### config.mk
export PLATFORM = ihp-sg13g2
export DESIGN_NAME = mult_issue_ctrl
export DESIGN_NICKNAME = d
export VERILOG_FILES = /design/src/rtl/mult_pkg.sv /design/src/rtl/mult_opnd_fifo.sv /design/src/rtl/mult_issue_ctrl.sv
export SDC_FILE = /design/constraint.sdc
export NUM_CORES = 1
export LEC_CHECK = 0
export ABC_AREA = 1
export CAP_MARGIN = 20
export CORE_ASPECT_RATIO = 0.7
export CORE_UTILIZATION = 39
export CTS_BUF_LIST = sg13g2_buf_8 sg13g2_buf_16
export DETAILED_ROUTE_END_ITERATION = 8
export DONT_BUFFER_PORTS = 1
export GPL_TIMING_DRIVEN = 1
export SETUP_SLACK_MARGIN = 0.05
export SLEW_MARGIN = 20
export SYNTH_ARGS = -nofsm -noshare
export SYNTH_HDL_FRONTEND = slang
export SYNTH_SLANG_ARGS = --single-unit
### constraint.sdc
create_clock -name clk -period 1.14 [get_ports clk]
set_input_delay 0.342 -clock clk [delete_from_list [all_inputs] [get_ports clk]]
set_output_delay 0.342 -clock clk [all_outputs]
set_load 0.005 [all_outputs]
### src/rtl/mult_pkg.sv
// Shared defaults and FSM encoding for the multiplier issue controller.
// Imported by the controller and its operand buffer.
package mult_pkg;

   localparam int MULT_W_DEF     = 8;
   localparam int MULT_DEPTH_DEF = 4;
   localparam int MULT_LAT_DEF   = 9;

   typedef enum logic [1:0] {
      IDLE = 2'd0,
      LOAD = 2'd1,
      WAIT = 2'd2,
      HOLD = 2'd3
   } mult_state_e;

   // Advance a circular-buffer pointer, wrapping at the last entry.
   function automatic int unsigned ptr_next(
      input int unsigned ptr,
      input int unsigned depth
   );
      return (ptr == depth - 1) ? 0 : ptr + 1;
   endfunction

endpackage

### src/rtl/mult_opnd_fifo.sv
// Synchronous operand-pair buffer feeding the multiplier issue FSM.
// Registered count drives full/empty so in_ready never bypasses.
module mult_opnd_fifo
   import mult_pkg::*;
#(
   parameter int DW    = 16,
   parameter int DEPTH = MULT_DEPTH_DEF,
   localparam int AW   = (DEPTH > 1) ? $clog2(DEPTH) : 1,
   localparam int CW   = $clog2(DEPTH + 1)
) (
   input  logic          clk,
   input  logic          rst,
   input  logic          push,
   input  logic          pop,
   input  logic [DW-1:0] din,
   output logic [DW-1:0] dout,
   output logic          full,
   output logic          empty,
   output logic [CW-1:0] count
);

   logic [DW-1:0] mem [DEPTH];
   logic [AW-1:0] wptr;
   logic [AW-1:0] rptr;
   logic          do_push;
   logic          do_pop;

   assign full    = (count == CW'(DEPTH));
   assign empty   = (count == '0);
   assign do_push = push && !full;
   assign do_pop  = pop && !empty;
   assign dout    = mem[rptr];

   // Storage array; contents need no reset, the count qualifies them.
   always_ff @(posedge clk) begin
      if (do_push) begin
         mem[wptr] <= din;
      end
   end

   // Pointers and occupancy; simultaneous push and pop keep the count.
   always_ff @(posedge clk or negedge rst) begin
      if (!rst) begin
         wptr  <= '0;
         rptr  <= '0;
         count <= '0;
      end else begin
         if (do_push) begin
            wptr <= AW'(ptr_next(32'(wptr), DEPTH));
         end
         if (do_pop) begin
            rptr <= AW'(ptr_next(32'(rptr), DEPTH));
         end
         unique case ({do_push, do_pop})
            2'b10:   count <= count + 1'b1;
            2'b01:   count <= count - 1'b1;
            default: count <= count;
         endcase
      end
   end

endmodule

### src/rtl/mult_issue_ctrl.sv
// Issues buffered operand pairs to a fixed-latency booth multiplier,
// one at a time, and holds each product until downstream accepts it.
module mult_issue_ctrl
   import mult_pkg::*;
#(
   parameter int W          = MULT_W_DEF,
   parameter int FIFO_DEPTH = MULT_DEPTH_DEF,
   parameter int MULT_LAT   = MULT_LAT_DEF
) (
   input  logic           clk,
   input  logic           rst,
   input  logic           in_valid,
   output logic           in_ready,
   input  logic [W-1:0]   in_a,
   input  logic [W-1:0]   in_b,
   output logic [W-1:0]   mult_a,
   output logic [W-1:0]   mult_b,
   output logic           mult_load,
   input  logic [2*W-1:0] mult_y,
   output logic           out_valid,
   input  logic           out_ready,
   output logic [2*W-1:0] out_y,
   output logic           busy
);

   localparam int CNT_W = $clog2(MULT_LAT + 1);
   localparam int FC_W  = $clog2(FIFO_DEPTH + 1);

   mult_state_e    state;
   mult_state_e    state_nxt;
   logic [CNT_W-1:0] cnt;
   logic           push;
   logic           pop;
   logic           done;
   logic           release_y;
   logic [2*W-1:0] fifo_dout;
   logic           fifo_full;
   logic           fifo_empty;
   logic [FC_W-1:0] fifo_count;

   assign in_ready  = !fifo_full;
   assign push      = in_valid && in_ready;
   assign mult_load = (state == LOAD);
   assign done      = (state == WAIT) && (cnt == '0);
   assign release_y = (state == HOLD) && out_ready;
   assign busy      = (state != IDLE) || (fifo_count != '0);

   mult_opnd_fifo #(
      .DW    (2 * W),
      .DEPTH (FIFO_DEPTH)
   ) u_fifo (
      .clk   (clk),
      .rst   (rst),
      .push  (push),
      .pop   (pop),
      .din   ({in_a, in_b}),
      .dout  (fifo_dout),
      .full  (fifo_full),
      .empty (fifo_empty),
      .count (fifo_count)
   );

   // Next state and buffer pop; a pop always coincides with entering LOAD.
   always_comb begin
      state_nxt = state;
      pop       = 1'b0;
      unique case (state)
         IDLE: begin
            if (!fifo_empty) begin
               pop       = 1'b1;
               state_nxt = LOAD;
            end
         end
         LOAD: begin
            state_nxt = WAIT;
         end
         WAIT: begin
            if (cnt == '0) begin
               state_nxt = HOLD;
            end
         end
         HOLD: begin
            if (out_ready) begin
               if (!fifo_empty) begin
                  pop       = 1'b1;
                  state_nxt = LOAD;
               end else begin
                  state_nxt = IDLE;
               end
            end
         end
         default: begin
            state_nxt = IDLE;
         end
      endcase
   end

   // State register.
   always_ff @(posedge clk or negedge rst) begin
      if (!rst) begin
         state <= IDLE;
      end else begin
         state <= state_nxt;
      end
   end

   // Latency counter: armed in LOAD, counts down through WAIT.
   always_ff @(posedge clk or negedge rst) begin
      if (!rst) begin
         cnt <= '0;
      end else if (state == LOAD) begin
         cnt <= CNT_W'(MULT_LAT - 1);
      end else if ((state == WAIT) && (cnt != '0)) begin
         cnt <= cnt - 1'b1;
      end
   end

   // Operand registers change only on a pop, so they stay put until HOLD exits.
   always_ff @(posedge clk or negedge rst) begin
      if (!rst) begin
         mult_a <= '0;
         mult_b <= '0;
      end else if (pop) begin
         mult_a <= fifo_dout[2*W-1:W];
         mult_b <= fifo_dout[W-1:0];
      end
   end

   // Result capture and downstream valid, held until accepted.
   always_ff @(posedge clk or negedge rst) begin
      if (!rst) begin
         out_y     <= '0;
         out_valid <= 1'b0;
      end else if (done) begin
         out_y     <= mult_y;
         out_valid <= 1'b1;
      end else if (release_y) begin
         out_valid <= 1'b0;
      end
   end

endmodule
# Yosys cells after proc, flatten, opt, wreduce, memory -nomap -nowiden
# Memory sizes are Yosys's and may differ from the RTL's. A register that Yosys moved wholly into a read port is not among the register bits.
# Index checks and enable logic that the tools add are counted.
word_totals:
  ff_bits: 30
  mem_bits_rw: 64
  out_inout_bits: 36
  word_cells: 61
  memories: 1
op_classes:
  add_sub_neg: 5
  n_eq_ne: 11
  muxes: 17
  n_reduce_logical: 20
mem_list:
  columns: ["name", "depth", "word_bits", "rd", "rd_clocked_by_memory_dff", "wr", "line_no", "rtl"]
  rows:
  - ["u_fifo.mem", 4, 16, 1, 1, 1, "mult_opnd_fifo.sv:22", "logic [DW-1:0] mem [DEPTH];"]
ops:
  columns: ["operator", "n"]
  rows:
  - ["$eq A2 B2 Y1 const B", 5]
  - ["$mux W2", 5]
  - ["$mux W4", 2]
  - ["$pmux W2 S4", 1]
  - ["$reduce_bool A2 Y1", 4]
  - ["$mux W1", 7]
  - ["$logic_and A1 B1 Y1", 6]
  - ["$ne A2 B2 Y1 const B", 3]
  - ["$pmux W3 S2", 1]
  - ["$add A2 B1 Y2 const B", 2]
  - ["$eq A2 B1 Y1 const B", 2]
  - ["$logic_not A4 Y1", 1]
  - ["$reduce_bool A4 Y1", 1]
  - ["$sub A4 B1 Y4 const B", 1]
  - ["$add A3 B1 Y3 const B", 1]
  - ["$eq A3 B3 Y1 const B", 1]
  - ["$logic_not A1 Y1", 3]
  - ["$logic_not A3 Y1", 1]
  - ["$reduce_and A3 Y1", 1]
  - ["$reduce_bool A3 Y1", 1]
  - ["$sub A3 B1 Y3 const B", 1]
  - ["$logic_not A2 Y1", 1]
  - ["$pmux W1 S2", 1]
  - ["$logic_or A1 B1 Y1", 1]

# Longest topological paths before layout
# Gate-level depths: netlist of the first run.
logic_depth:
  word_depth: 7
  ltp_mapped: 9
  depth_no_buf: 7

# Modules after synthesis
# A second synthesis of the first run with hierarchy kept.
hier_totals:
  cells_unflattened: 547
  area_unflattened_um2: 9185.7
by_module_without_submodules:
  columns: ["module", "n_inst", "cells_per_inst", "area_each_um2"]
  rows:
  - ["mult_opnd_fifo", 1, 363, 6099.4]
  - ["mult_issue_ctrl", 1, 184, 3086.3]

# Worst setup path after synthesis of the first run
# Ideal clock, no wire load.
synth_path:
  kind: "input-to-reg"
  startpoint: "input out_ready"
  endpoint: "register mult_a[7] (read register of u_fifo.mem)"
  setup_time_ns: 0.122
  t_arrival_ns: 0.897
  required_ns: 1.018
  slack_ns: 0.121
  path_stages: 5
  path_buffers: 2
  cell_sequence: "nand3_1 > a21oi_1 > buf_4 > buf_8 > mux2_1"
synth_via:
  elab_chain_cells: 2
synth_rtl:
  columns: ["element", "line_no", "rtl"]
  rows:
  - ["start: declaration", "mult_issue_ctrl.sv:21", "input logic out_ready,"]
  - ["$mux W1", "mult_issue_ctrl.sv:83", "if (out_ready) begin"]
  - ["$pmux W1 S2", "mult_issue_ctrl.sv:67", "unique case (state)"]
  - ["end: declaration", "mult_issue_ctrl.sv:16", "output logic [W-1:0] mult_a,"]
# Every way passes these cells.
# A chain may end at the register's enable or synchronous reset.

# Worst setup path after layout of the first run
layout_path:
  startpoint: "register u_fifo.count[0]"
  endpoint: "output busy"
layout_via:
  elab_chain_cells: 2
layout_rtl:
  columns: ["element", "line_no", "rtl"]
  rows:
  - ["start: declaration", "mult_opnd_fifo.sv:19", "output logic [CW-1:0] count"]
  - ["start signal: assignment", "mult_opnd_fifo.sv:55", "2'b10: count <= count + 1'b1;"]
  - ["start signal: assignment", "mult_opnd_fifo.sv:56", "2'b01: count <= count - 1'b1;"]
  - ["start signal: assignment", "mult_opnd_fifo.sv:57", "default: count <= count;"]
  - ["$reduce_bool A3 Y1", "mult_issue_ctrl.sv:46", "assign busy = (state != IDLE) || (fifo_count != '0);"]
  - ["$logic_or A1 B1 Y1", "mult_issue_ctrl.sv:46", null]
  - ["end: declaration", "mult_issue_ctrl.sv:23", "output logic busy"]
# Every way passes these cells.

==> flow_summary_export.csv, run 1 <==
group,metric,value,unit
floorplan,pin_count,72,
cts,cts_tree,"built",
synth,syn_avg_cell_area,18.8,sq um
critical_path,crit_path_end_kind,"output pin",
final_layout,syn2layout_area_growth,15.6,%
critical_path,path_class,"reg -> out",
critical_path,crit_required,0.80,ns
final_layout,final_cells,595,
cts,holdBufCountCts,0,
sta,maxSlewHeadroom,92.7,%
final_layout,drive_gt1_share,10.6,%
drt,vias,3389,
synth,ys_warn_count,1,
cts,numCtsBuffers,17,
drt,drt_first_pass_iters,4,
floorplan,core,22700,sq um
synth,synth_area_leaders,"dfrbpq_1 (59%), o21ai_1 (12%), mux2_1 (6.4%)",
place,place.gp.congestion,0.481,
global_routing,grt_pass1_wl,23.8,mm
global_routing,grt_pass1_vias,3621,
flow_run,maxCapViolCount,0,
critical_path,cp-start-kind,"flip-flop",
place,portBuffers,0,
synth,synthTopCellsByCount,"o21ai_1 (116), dfrbpq_1 (110), nand2_1 (78)",
synth,synth_cells,483,
floorplan,rows,33,
global_routing,antenna_found_initial,0,
power_and_ir_drop,peakVddDrop,49.7,mV
outcome,violations,"max-fanout violations",
drt,routed_wl,15.0,mm
power_and_ir_drop,leakagePower,829,nW
global_routing,grt_use_total,5.85,%
floorplan,taps,0,
sta,tightest_slew,0.183,ns
synth,ys_seq_area_share,59.4,%
power_and_ir_drop,cellPowerDensity,1480,nW/um^2
cts,ctsRootBufferMaster,"buf_8",
cts,clock_latency,0.30,ns
final_layout,nets,631,
drt,drt_iter0_drc,204,
synth,yosysMostFrequentCell,"o21ai_1",
critical_path,cp_max_fo,2,
sta,finalHoldViolCount,0,
floorplan,dieHeight,163,um
drt,drtAntennaViolNets,0,
sta,fin_crit_sh,99.1,%
floorplan,initial_core_util,39.9,%
synth,synth-seq-cells,110,
sta,drv_fanout,1,
drt,vias_per_cell,5.70,
hold_path,hold_path_class,"in -> async",
cts,clk_pin_slew,0.03,ns
synth,synth_top_cell_by_area,"dfrbpq_1",
cts,clock_path_buffers,2,
drt,drc,0,
synth,synth_area,9060,sq um
final_layout,diodes,0,
floorplan,die_area,35300,sq um
critical_path,crit_arrival,0.79,ns
sta,rsz0062_at_grt,"true",
cts,htreeDepth,4,
drt,post_drt_wl_per_cell,25.2,um
floorplan,die_w,217,um
sta,fmax,885,MHz
sta,holdWs,0.148,ns
outcome,outcome,"finished with violations",
sta,slew_violations,0,
sta,skew,0.0166,ns
synth,yosys.area.top_type_share,59.4,%
place,dpl.cell_count,568,
sta,period_needed,1.13,ns
synth,synth_ff_type,"dfrbpq_1",
place,hpwl,11.5,mm
global_routing,overflow,0,
sta,setup_viol,0,
cts,clock-sinks,110,
synth,yosysUniqueCellTypes,26,
global_routing,grt_max_degree,47,
## worst max-delay path, stage by stage, from the launching register on
cell	delay [ns]
dfrbpq_2	0.20
buf_8	0.08
nor3_2	0.09
nand2b_1	0.12
## stage by stage
step                      total power (W)  worst slack [ns]  cell area (sq um)  TNS [ns]  util, %
after floorplan                    0.0112             0.121               9520         0        -
after global placement             0.0119            0.0918               9490         0     41.8
after detailed placement           0.0121            0.0253               9490         0     41.8
after CTS                          0.0154           0.00186              10300         0     45.4
after global routing               0.0163           -0.0517              10500   -0.0517     46.2
final                              0.0155            0.0104              10500         0     46.2
## path summary, 6_finish.rpt
check | from | end | slack [ns] | cells after the start
worst max register to register | u_fifo.count[0] | u_fifo.count[1] | 0.09 | 8
max in group asynchronous | rst | mult_b[6] | 0.96 | 0
worst min register to register | cnt[3] | cnt[2] | 0.29 | 2
worst max-delay path | u_fifo.count[0] | busy | 0.01 | 3
worst min-delay path | rst | out_y[14] | 0.15 | 0
min in group clk | mult_y[5] | out_y[5] | 0.17 | 1
## logic make-up (layout without fill, tap and decap cells)
| kind of cell | Yosys count | after routing | share of synthesized area (%) |
|---|---|---|---|
| AOI/OAI and AO/OA | 135 | 135 | 13.6 |
| muxes | 32 | 32 | 6.41 |
| DFF | 110 | 110 | 59.4 |
| buffers and inverters | 76 | 125 | 8.97 |
| xor gates and xnor gates | 5 | 5 | 0.801 |
| and+or+nand+nor | 124 | 124 | 10.7 |
| other | 1 | 64 | 0.0801 |
## flip-flops by register name, indices dropped and copies added, names as in the netlist, 3 cells and up
signal / cells
out_y: 16
u_fifo.mem: 64
mult_b: 8
mult_a: 8
cnt: 4
u_fifo.count: 3
## final cells by class
cell class / count / area (sq um)
Clock buffer: 17 / 749
Clock inverter: 2 / 10.9
Fill cell: 1325 / 12200
Inverter: 46 / 259
Multi-Input combinational cell: 296 / 2860
Sequential cell: 110 / 5390
Tie cell: 64 / 464
Timing Repair Buffer: 60 / 746
## per-layer routing
| metal | wire length [um] | vias up | track usage (%) |
|---|---|---|---|
| Metal1 | - | 1836 | - |
| Metal3 | 6880 | 34 | 9.80 |
| Metal2 | 7990 | 1519 | 14.1 |
| Metal4 | 125 | 0 | 0 |
| Metal5 | 0 | - | 0 |
## cells in the final DEF (no fill, tap or decap)
cell type / Yosys / layout
nand2_1: 78 / 77
nor2_1: 23 / 23
nand2b_1: 1 / 1
buf_16: 1 / 16
buf_8: 15 / 16
nand3_1: 10 / 10
a21oi_1: 18 / 18
nor2_2: 1 / 1
xor2_1: 1 / 1
o21ai_1: 116 / 116
xnor2_1: 4 / 4
buf_1: 6 / 30
inv_2: 2 / 2
nand2_2: 6 / 7
dfrbpq_2: 0 / 2
mux2_1: 32 / 32
a21o_1: 1 / 1
inv_1: 43 / 45
and2_2: 1 / 1
and2_1: 1 / 1
tiehi: 1 / 64
and3_1: 1 / 1
buf_4: 7 / 7
buf_2: 1 / 8
dfrbpq_1: 110 / 108
inv_4: 1 / 1
nor3_2: 2 / 2
## power breakdown
part           internal [W]  switching [W]  total, W
sequential          0.00778       0.000756   0.00854
clock               0.00211        0.00106   0.00317
combinational       0.00185        0.00192   0.00377
total                0.0117        0.00374    0.0155
## what timing repair did
action,CTS,global route
pin swaps,1,2
endpoints found under the setup margin,6,55
setup buffers,2,6
resized for setup,5,24
Note: power is estimated with default switching activity, not from simulation.
==> inputs of run 2 (changes only) <==
--- a/config.mk
+++ b/config.mk
@@ -17,4 +17,5 @@
 export SLEW_MARGIN = 20
 export SYNTH_ARGS = -nofsm -noshare
 export SYNTH_HDL_FRONTEND = slang
+export SYNTH_HIERARCHICAL = 1
 export SYNTH_SLANG_ARGS = --single-unit
==> run 2 against run 1 <==
  * Clock-buffer cell count did not move
  * Largest cell class unchanged
  * Cell count is 15% higher
  * Cell area grew 6.3%
  * Sequential power hardly changed
  * Via count rose by 15%
  * Non-clock buffer count increased by 28
  * Highest routed layer unchanged
  * Critical path type is now reg -> reg
  * Synthesized cell count is 13% higher
  * Flip-flop and latch count unchanged
  * The run ends with max-fanout violations, negative setup slack unresolved
  * Global-route usage up 0.44 points
  * Critical endpoint is now u_fifo/count[2]
  * Power grew 3.6%
==> flow_summary_export.csv, run 2 <==
group,metric,value,unit
critical_path,cp_max_fo,3,
power_and_ir_drop,pwr-share-seq,53.1,%
synth,synth_cells,547,
cts,htreeDepth,4,
flow_run,maxCapViolCount,0,
place,place.gp.congestion,0.487,
synth,yosysUniqueCellTypes,25,
synth,synth_area,9190,sq um
place,portBuffers,0,
final_layout,nets,720,
critical_path,reg2reg_setup_slack,-0.01,ns
synth,yosys.area.top_type_share,58.7,%
sta,slew_violations,0,
sta,skew,0.00522,ns
sta,drv_fanout,1,
power_and_ir_drop,switching_power,0.00420,W
sta,rsz0062_at_grt,"true",
place,hpwl,12.6,mm
synth,synthTopCellsByCount,"nand2_1 (147), dfrbpq_1 (110), o21ai_1 (100)",
global_routing,antenna_found_initial,0,
floorplan,die_area,35700,sq um
global_routing,grt_use_total,6.29,%
critical_path,r2r_end,"u_fifo/count[2]",
cts,numCtsBuffers,17,
final_layout,largest_register_ffs,64,
floorplan,die_w,218,um
power_and_ir_drop,p_comb_share,27.0,%
critical_path,reg2reg_from,"state[0]",
final_layout,top_regs,"u_fifo/mem: 64 flops, out_y: 16 flops",
final_layout,diodes,0,
critical_path,crit_path_end_kind,"flip-flop",
drt,drt_iter0_drc,165,
power_and_ir_drop,p_sw_share,26.2,%
synth,synth_top_cell_by_area,"dfrbpq_1",
sta,finalHoldViolCount,0,
global_routing,grt.busiest_layer,"Metal2",
global_routing,grt_max_degree,47,
place,preCtsSetupSlack,-0.0375,ns
drt,vias_per_cell,5.69,
synth,synth_area_leaders,"dfrbpq_1 (59%), nand2_1 (12%), o21ai_1 (9.9%)",
synth,ys_seq_area_share,58.7,%
hold_path,hold_path_class,"in -> async",
drt,vias,3890,
final_layout,final_common_cell,"nand2_1",
sta,period_needed,1.15,ns
sta,fin_crit_sh,101,%
final_layout,multi_input_area,2920,sq um
cts,clock-sinks,110,
drt,routed_wl,16.9,mm
power_and_ir_drop,leakagePower,810,nW
power_and_ir_drop,cellPowerDensity,1440,nW/um^2
sta,worst_slack,-0.0105,ns
sta,maxSlewHeadroom,92.3,%
synth,synth_ff_type,"dfrbpq_1",
outcome,outcome,"finished with violations",
final_layout,drive_gt1_share,14.3,%
floorplan,taps,0,
cts,clk_pin_slew,0.03,ns
global_routing,use_metal2,15.6,%
synth,yosysMostFrequentCell,"nand2_1",
global_routing,grt_pass1_vias,3910,
critical_path,path_class,"reg -> reg",
sta,fmax,869,MHz
sta,setup_viol,1,
synth,syn_avg_cell_area,16.8,sq um
final_layout,fin_util,48.8,%
sta,tns,-0.0105,ns
outcome,violations,"max-fanout violations, negative setup slack",
power_and_ir_drop,power.internal,0.0118,W
drt,post_drt_wl_per_cell,24.7,um
critical_path,crit_arrival,1.33,ns
final_layout,most-common-layout-cells,"nand2_1 (135), dfrbpq_1 (105), o21ai_1 (100)",
drt,drt_first_pass_iters,4,
synth,ys_warn_count,4,
cts,clock_path_buffers,2,
power_and_ir_drop,peakVddDrop,15.3,mV
cts,clock_latency,0.30,ns
final_layout,seq_area,5400,sq um
final_layout,syn2layout_area_growth,21.3,%
synth,synth-seq-cells,110,
global_routing,metal3_usage,10.2,%
floorplan,pin_count,72,
final_layout,num-fill-cells,1276,
floorplan,dieHeight,163,um
power_and_ir_drop,clockPowerShare,19.9,%
critical_path,cp-start-kind,"flip-flop",
sta,tightest_slew,0.192,ns
floorplan,rows,33,
cts,ctsRootBufferMaster,"buf_8",
floorplan,initial_core_util,40.3,%
global_routing,use_metal4,0,%
final_layout,fin_area,11100,sq um
drt,drc,0,
power_and_ir_drop,total_power,0.0160,W
cts,cts_tree,"built",
critical_path,rr_worst_depth,11,
global_routing,overflow,0,
floorplan,core,22800,sq um
place,placed_cell_area,9780,sq um
critical_path,crit_required,1.32,ns
global_routing,grt_pass1_wl,25.8,mm
final_layout,top_register,"u_fifo/mem",
drt,drtAntennaViolNets,0,
-- run 2: per-stage QoR --
| stage | instances | hold slack, ns |
|---|---|---|
| after floorplan | 610 | 0.267 |
| after global placement | 644 | 0.278 |
| after detailed placement | 645 | 0.281 |
| after CTS | 672 | 0.138 |
| after global routing | 684 | 0.136 |
| final | 684 | 0.145 |
-- run 2: worst max-delay path by stage --
stage | start | to | depth (start not counted)
floorplan | out_ready | u_fifo/count[2] | 12
global placement | in_valid | u_fifo/mem[1][3] | 7
detailed placement | out_ready | u_fifo/count[2] | 11
CTS | state[0] | busy | 3
global route | u_fifo/count[1] | u_fifo/mem[1][10] | 10
finish | state[0] | u_fifo/count[2] | 11
-- run 2: cell type report --
cell class,instances,area share (%)
sequential,110,48.5
multi-input combinational,336,26.2
timing repair buffer,88,10.6
clock buffer,17,6.73
tie,64,4.17
inverter,67,3.68
clock inverter,2,0.0977
-- run 2: repair_timing --
action | in CTS | in global routing
hold buffers | 0 | 0
gates resized for setup | 24 | 51
pin swaps | 9 | 15
setup buffers | 8 | 12
endpoints found under the setup margin | 53 | 103
-- run 2: power groups by stage --
stage	Sequential [W]	Clock, W	Combinational (W)
3_3_place_gp	0.00852	0	0.00344
3_5_place_dp	0.00856	0	0.00361
4_1_cts	0.00854	0.00325	0.00379
5_1_grt	0.00868	0.00338	0.00486
6_report	0.00851	0.00318	0.00434
2_1_floorplan	0.00826	0	0.00281
-- run 2: logic make-up (layout without fill, tap and decap cells) --
kind of cell,after synthesis,after routing,synth area share [%]
buffers and inverters,100,174,10.0
DFF,110,110,58.7
xor gates and xnor gates,7,7,1.11
AOI/OAI and AO/OA,152,152,15.4
other,1,64,0.0790
and+or+nand+nor,177,177,14.8
-- run 2: layer usage --
layer	up-vias	routed length [um]	part of all wire, %
Metal3	55	7040	42
Metal1	2067	-	-
Metal4	0	287	1.7
Metal2	1768	9590	57
Metal5	-	0	0
-- run 2: critical path, cell delays in order, from the launching register on --
cell and delay, ns:
dfrbpq_2 0.20, buf_2 0.09, nand3_1 0.12, nand2_2 0.06, nand2_2 0.12, inv_8 0.05
inv_8 0.03, a21oi_2 0.08, nand2_2 0.07, nand2_2 0.06, nand3_1 0.10, nand2_1 0.05
==> inputs of run 3 (changes only) <==
--- a/config.mk
+++ b/config.mk
@@ -6,6 +6,7 @@
 export NUM_CORES = 1
 export LEC_CHECK = 0
 export ABC_AREA = 1
+export ABC_CLOCK_PERIOD_IN_PS = 1140
 export CAP_MARGIN = 20
 export CORE_ASPECT_RATIO = 0.7
 export CORE_UTILIZATION = 39
==> constraint.sdc (replaced) <==
create_clock -name clk -period 1.14 [get_ports clk]
set_input_delay 0.171 -clock clk [delete_from_list [all_inputs] [get_ports clk]]
set_output_delay 0.171 -clock clk [all_outputs]
set_load 0.005 [all_outputs]
==> run 3 against run 2 <==
  * The flow finishes with violations (max-fanout violations)
  * Non-clock buffer count grew 16
  * Critical path type unchanged
  * Global-route usage is 0.29 points higher
  * Setup slack better by 0.044 ns
  * Via count increased by 3.8%
  * Largest cell class unchanged
  * Critical endpoint is now u_fifo/mem[1][4]
  * Flip-flop and latch count unchanged
==> flow_summary_export.csv, run 3 (synthesized netlist as in run 2, its figures left out) <==
group,metric,value,unit
critical_path,crit_required,1.30,ns
power_and_ir_drop,total_power,0.0164,W
critical_path,crit_path_end_kind,"flip-flop",
global_routing,grt_max_degree,29,
sta,maxSlewHeadroom,81.1,%
final_layout,multi_input_area,2960,sq um
global_routing,grt_use_total,6.59,%
final_layout,drive_gt1_share,15.6,%
drt,drtAntennaViolNets,0,
drt,drt_iter0_drc,177,
floorplan,initial_core_util,40.3,%
critical_path,r2r_end,"u_fifo/mem[1][4]",
drt,vias,4039,
drt,drc,0,
power_and_ir_drop,cellPowerDensity,1390,nW/um^2
cts,cts_tree,"built",
critical_path,cpMaxStageDelayCell,"dfrbpq_2",
drt,drt_first_pass_iters,4,
place,portBuffers,0,
floorplan,taps,0,
cts,clock_latency,0.30,ns
cts,clock_path_buffers,2,
floorplan,dieHeight,163,um
floorplan,rows,33,
final_layout,seq_area,5400,sq um
sta,period_needed,1.11,ns
final_layout,nets,736,
critical_path,crit_end,"u_fifo/mem[1][4]",
critical_path,crit_path_start,"u_fifo/count[0]",
drt,post_drt_wl_per_cell,24.8,um
critical_path,reg2reg_setup_slack,0.03,ns
final_layout,fin_area,11800,sq um
drt,routed_wl,17.7,mm
sta,tightest_slew,0.475,ns
final_layout,diodes,0,
outcome,violations,"max-fanout violations",
global_routing,grt_pass1_vias,4080,
critical_path,cp-start-kind,"flip-flop",
cts,htreeDepth,4,
critical_path,reg2reg_from,"u_fifo/count[0]",
floorplan,pin_count,72,
final_layout,most-common-layout-cells,"nand2_1 (125), dfrbpq_1 (104), o21ai_1 (100)",
cts,clk_pin_slew,0.03,ns
hold_path,hold_depth,3,
critical_path,rr_worst_depth,10,
final_layout,num-fill-cells,1261,
final_layout,final_common_cell,"nand2_1",
sta,drv_fanout,3,
hold_path,min-delay-start,"out_ready",
critical_path,crit_path_cell_trace,"nor2_2, nand2_2, inv_2, nor2b_2, inv_2, a21oi_2, nand3_1, buf_8, buf_8, o21ai_1",
sta,setup_viol,0,
final_layout,top_register,"u_fifo/mem",
sta,finalHoldViolCount,0,
sta,skew,0.00284,ns
place,hpwl,12.8,mm
power_and_ir_drop,peakVddDrop,36.4,mV
sta,slew_violations,0,
sta,fin_crit_sh,97.1,%
place,place.gp.congestion,0.489,
sta,rsz0062_at_grt,"true",
cts,clock-sinks,110,
final_layout,final_cells,713,
drt,vias_per_cell,5.66,
power_and_ir_drop,leakagePower,777,nW
place,placed_cell_area,9690,sq um
global_routing,antenna_found_initial,0,
sta,fmax,903,MHz
hold_path,hold_path_class,"in -> reg",
sta,holdWs,0.0274,ns
critical_path,cpPeakStageDelay,0.19,ns
critical_path,path_class,"reg -> reg",
place,dpl.cell_count,644,
outcome,outcome,"finished with violations",
global_routing,overflow,0,
floorplan,die_area,35700,sq um
cts,ctsRootBufferMaster,"buf_8",
final_layout,top_regs,"u_fifo/mem: 64 flops, out_y: 16 flops",
global_routing,grt_pass1_wl,26.9,mm
floorplan,core,22800,sq um
critical_path,crit_arrival,1.26,ns
critical_path,cp_max_fo,7,
floorplan,die_w,218,um
flow_run,maxCapViolCount,0,
final_layout,largest_register_ffs,64,
cts,numCtsBuffers,17,
final_layout,syn2layout_area_growth,28.4,%
-- run 3: cell types whose count changed in the layout (fill, tap and decap cells not counted), sizes merged --
cell,previous run,this run
dlygate4sd3,0,20
inv,69,82
buf,105,101
-- run 3: critical path: cells and delay by family (launching register included) --
family | cells | cell delay (ns)
flip-flops | 1 | 0.19
AO/OA/AOI/OAI | 2 | 0.20
buffers and inverters | 4 | 0.28
AND/OR/NAND/NOR | 4 | 0.28
-- run 3: timing repair --
action                                 4_1_cts  5_1_grt
pin swaps                                    7       16
setup endpoints to repair                   70       94
setup buffers                                9        9
endpoints found under the hold margin       28       10
hold buffers                                18        2
resized for setup                           18       96
-- run 3: cell type report --
| class | count | area share [%] |
|---|---|---|
| clock inverters | 15 | 0.692 |
| multi-input cells | 336 | 25.1 |
| inverters | 67 | 3.35 |
| tie cells | 64 | 3.94 |
| flip-flops and latches | 110 | 45.8 |
| repair buffers | 104 | 14.8 |
| clock buffers | 17 | 6.35 |
-- run 3: worst min-delay path by stage --
stage	end	slack, ns
floorplan	cnt[0]	0.27
global placement	u_fifo/mem[3][6]	0.28
detailed placement	u_fifo/mem[3][11]	0.28
CTS	mult_b[4]	0.001
global route	state[0]	0.03
finish	state[0]	0.03
-- run 3: power by group --
part	switching, W	total, W	internal (W)
sequential	0.000818	0.00858	0.00776
combinational	0.00239	0.00459	0.00220
clock	0.00113	0.00327	0.00214
-- run 3: through the flow --
stage | TNS (ns) | utilization [%] | setup WS, ns
floorplan | 0 | - | 0.0548
finish | 0 | 51.7 | 0.0332
CTS | 0 | 48.1 | 0.0411
global placement | 0 | 42.4 | 0.000766
detailed placement | -0.633 | 42.5 | -0.0534
global route | -1.37 | 51.7 | -0.0713
-- run 3: per-layer routing --
| layer | routed length (um) | share of wire (%) | GRT usage, % |
|---|---|---|---|
| Metal2 | 9630 | 54 | 15.9 |
| Metal3 | 7760 | 44 | 10.9 |
| Metal4 | 309 | 1.7 | 0.0381 |
| Metal5 | 7 | 0.040 | 0 |
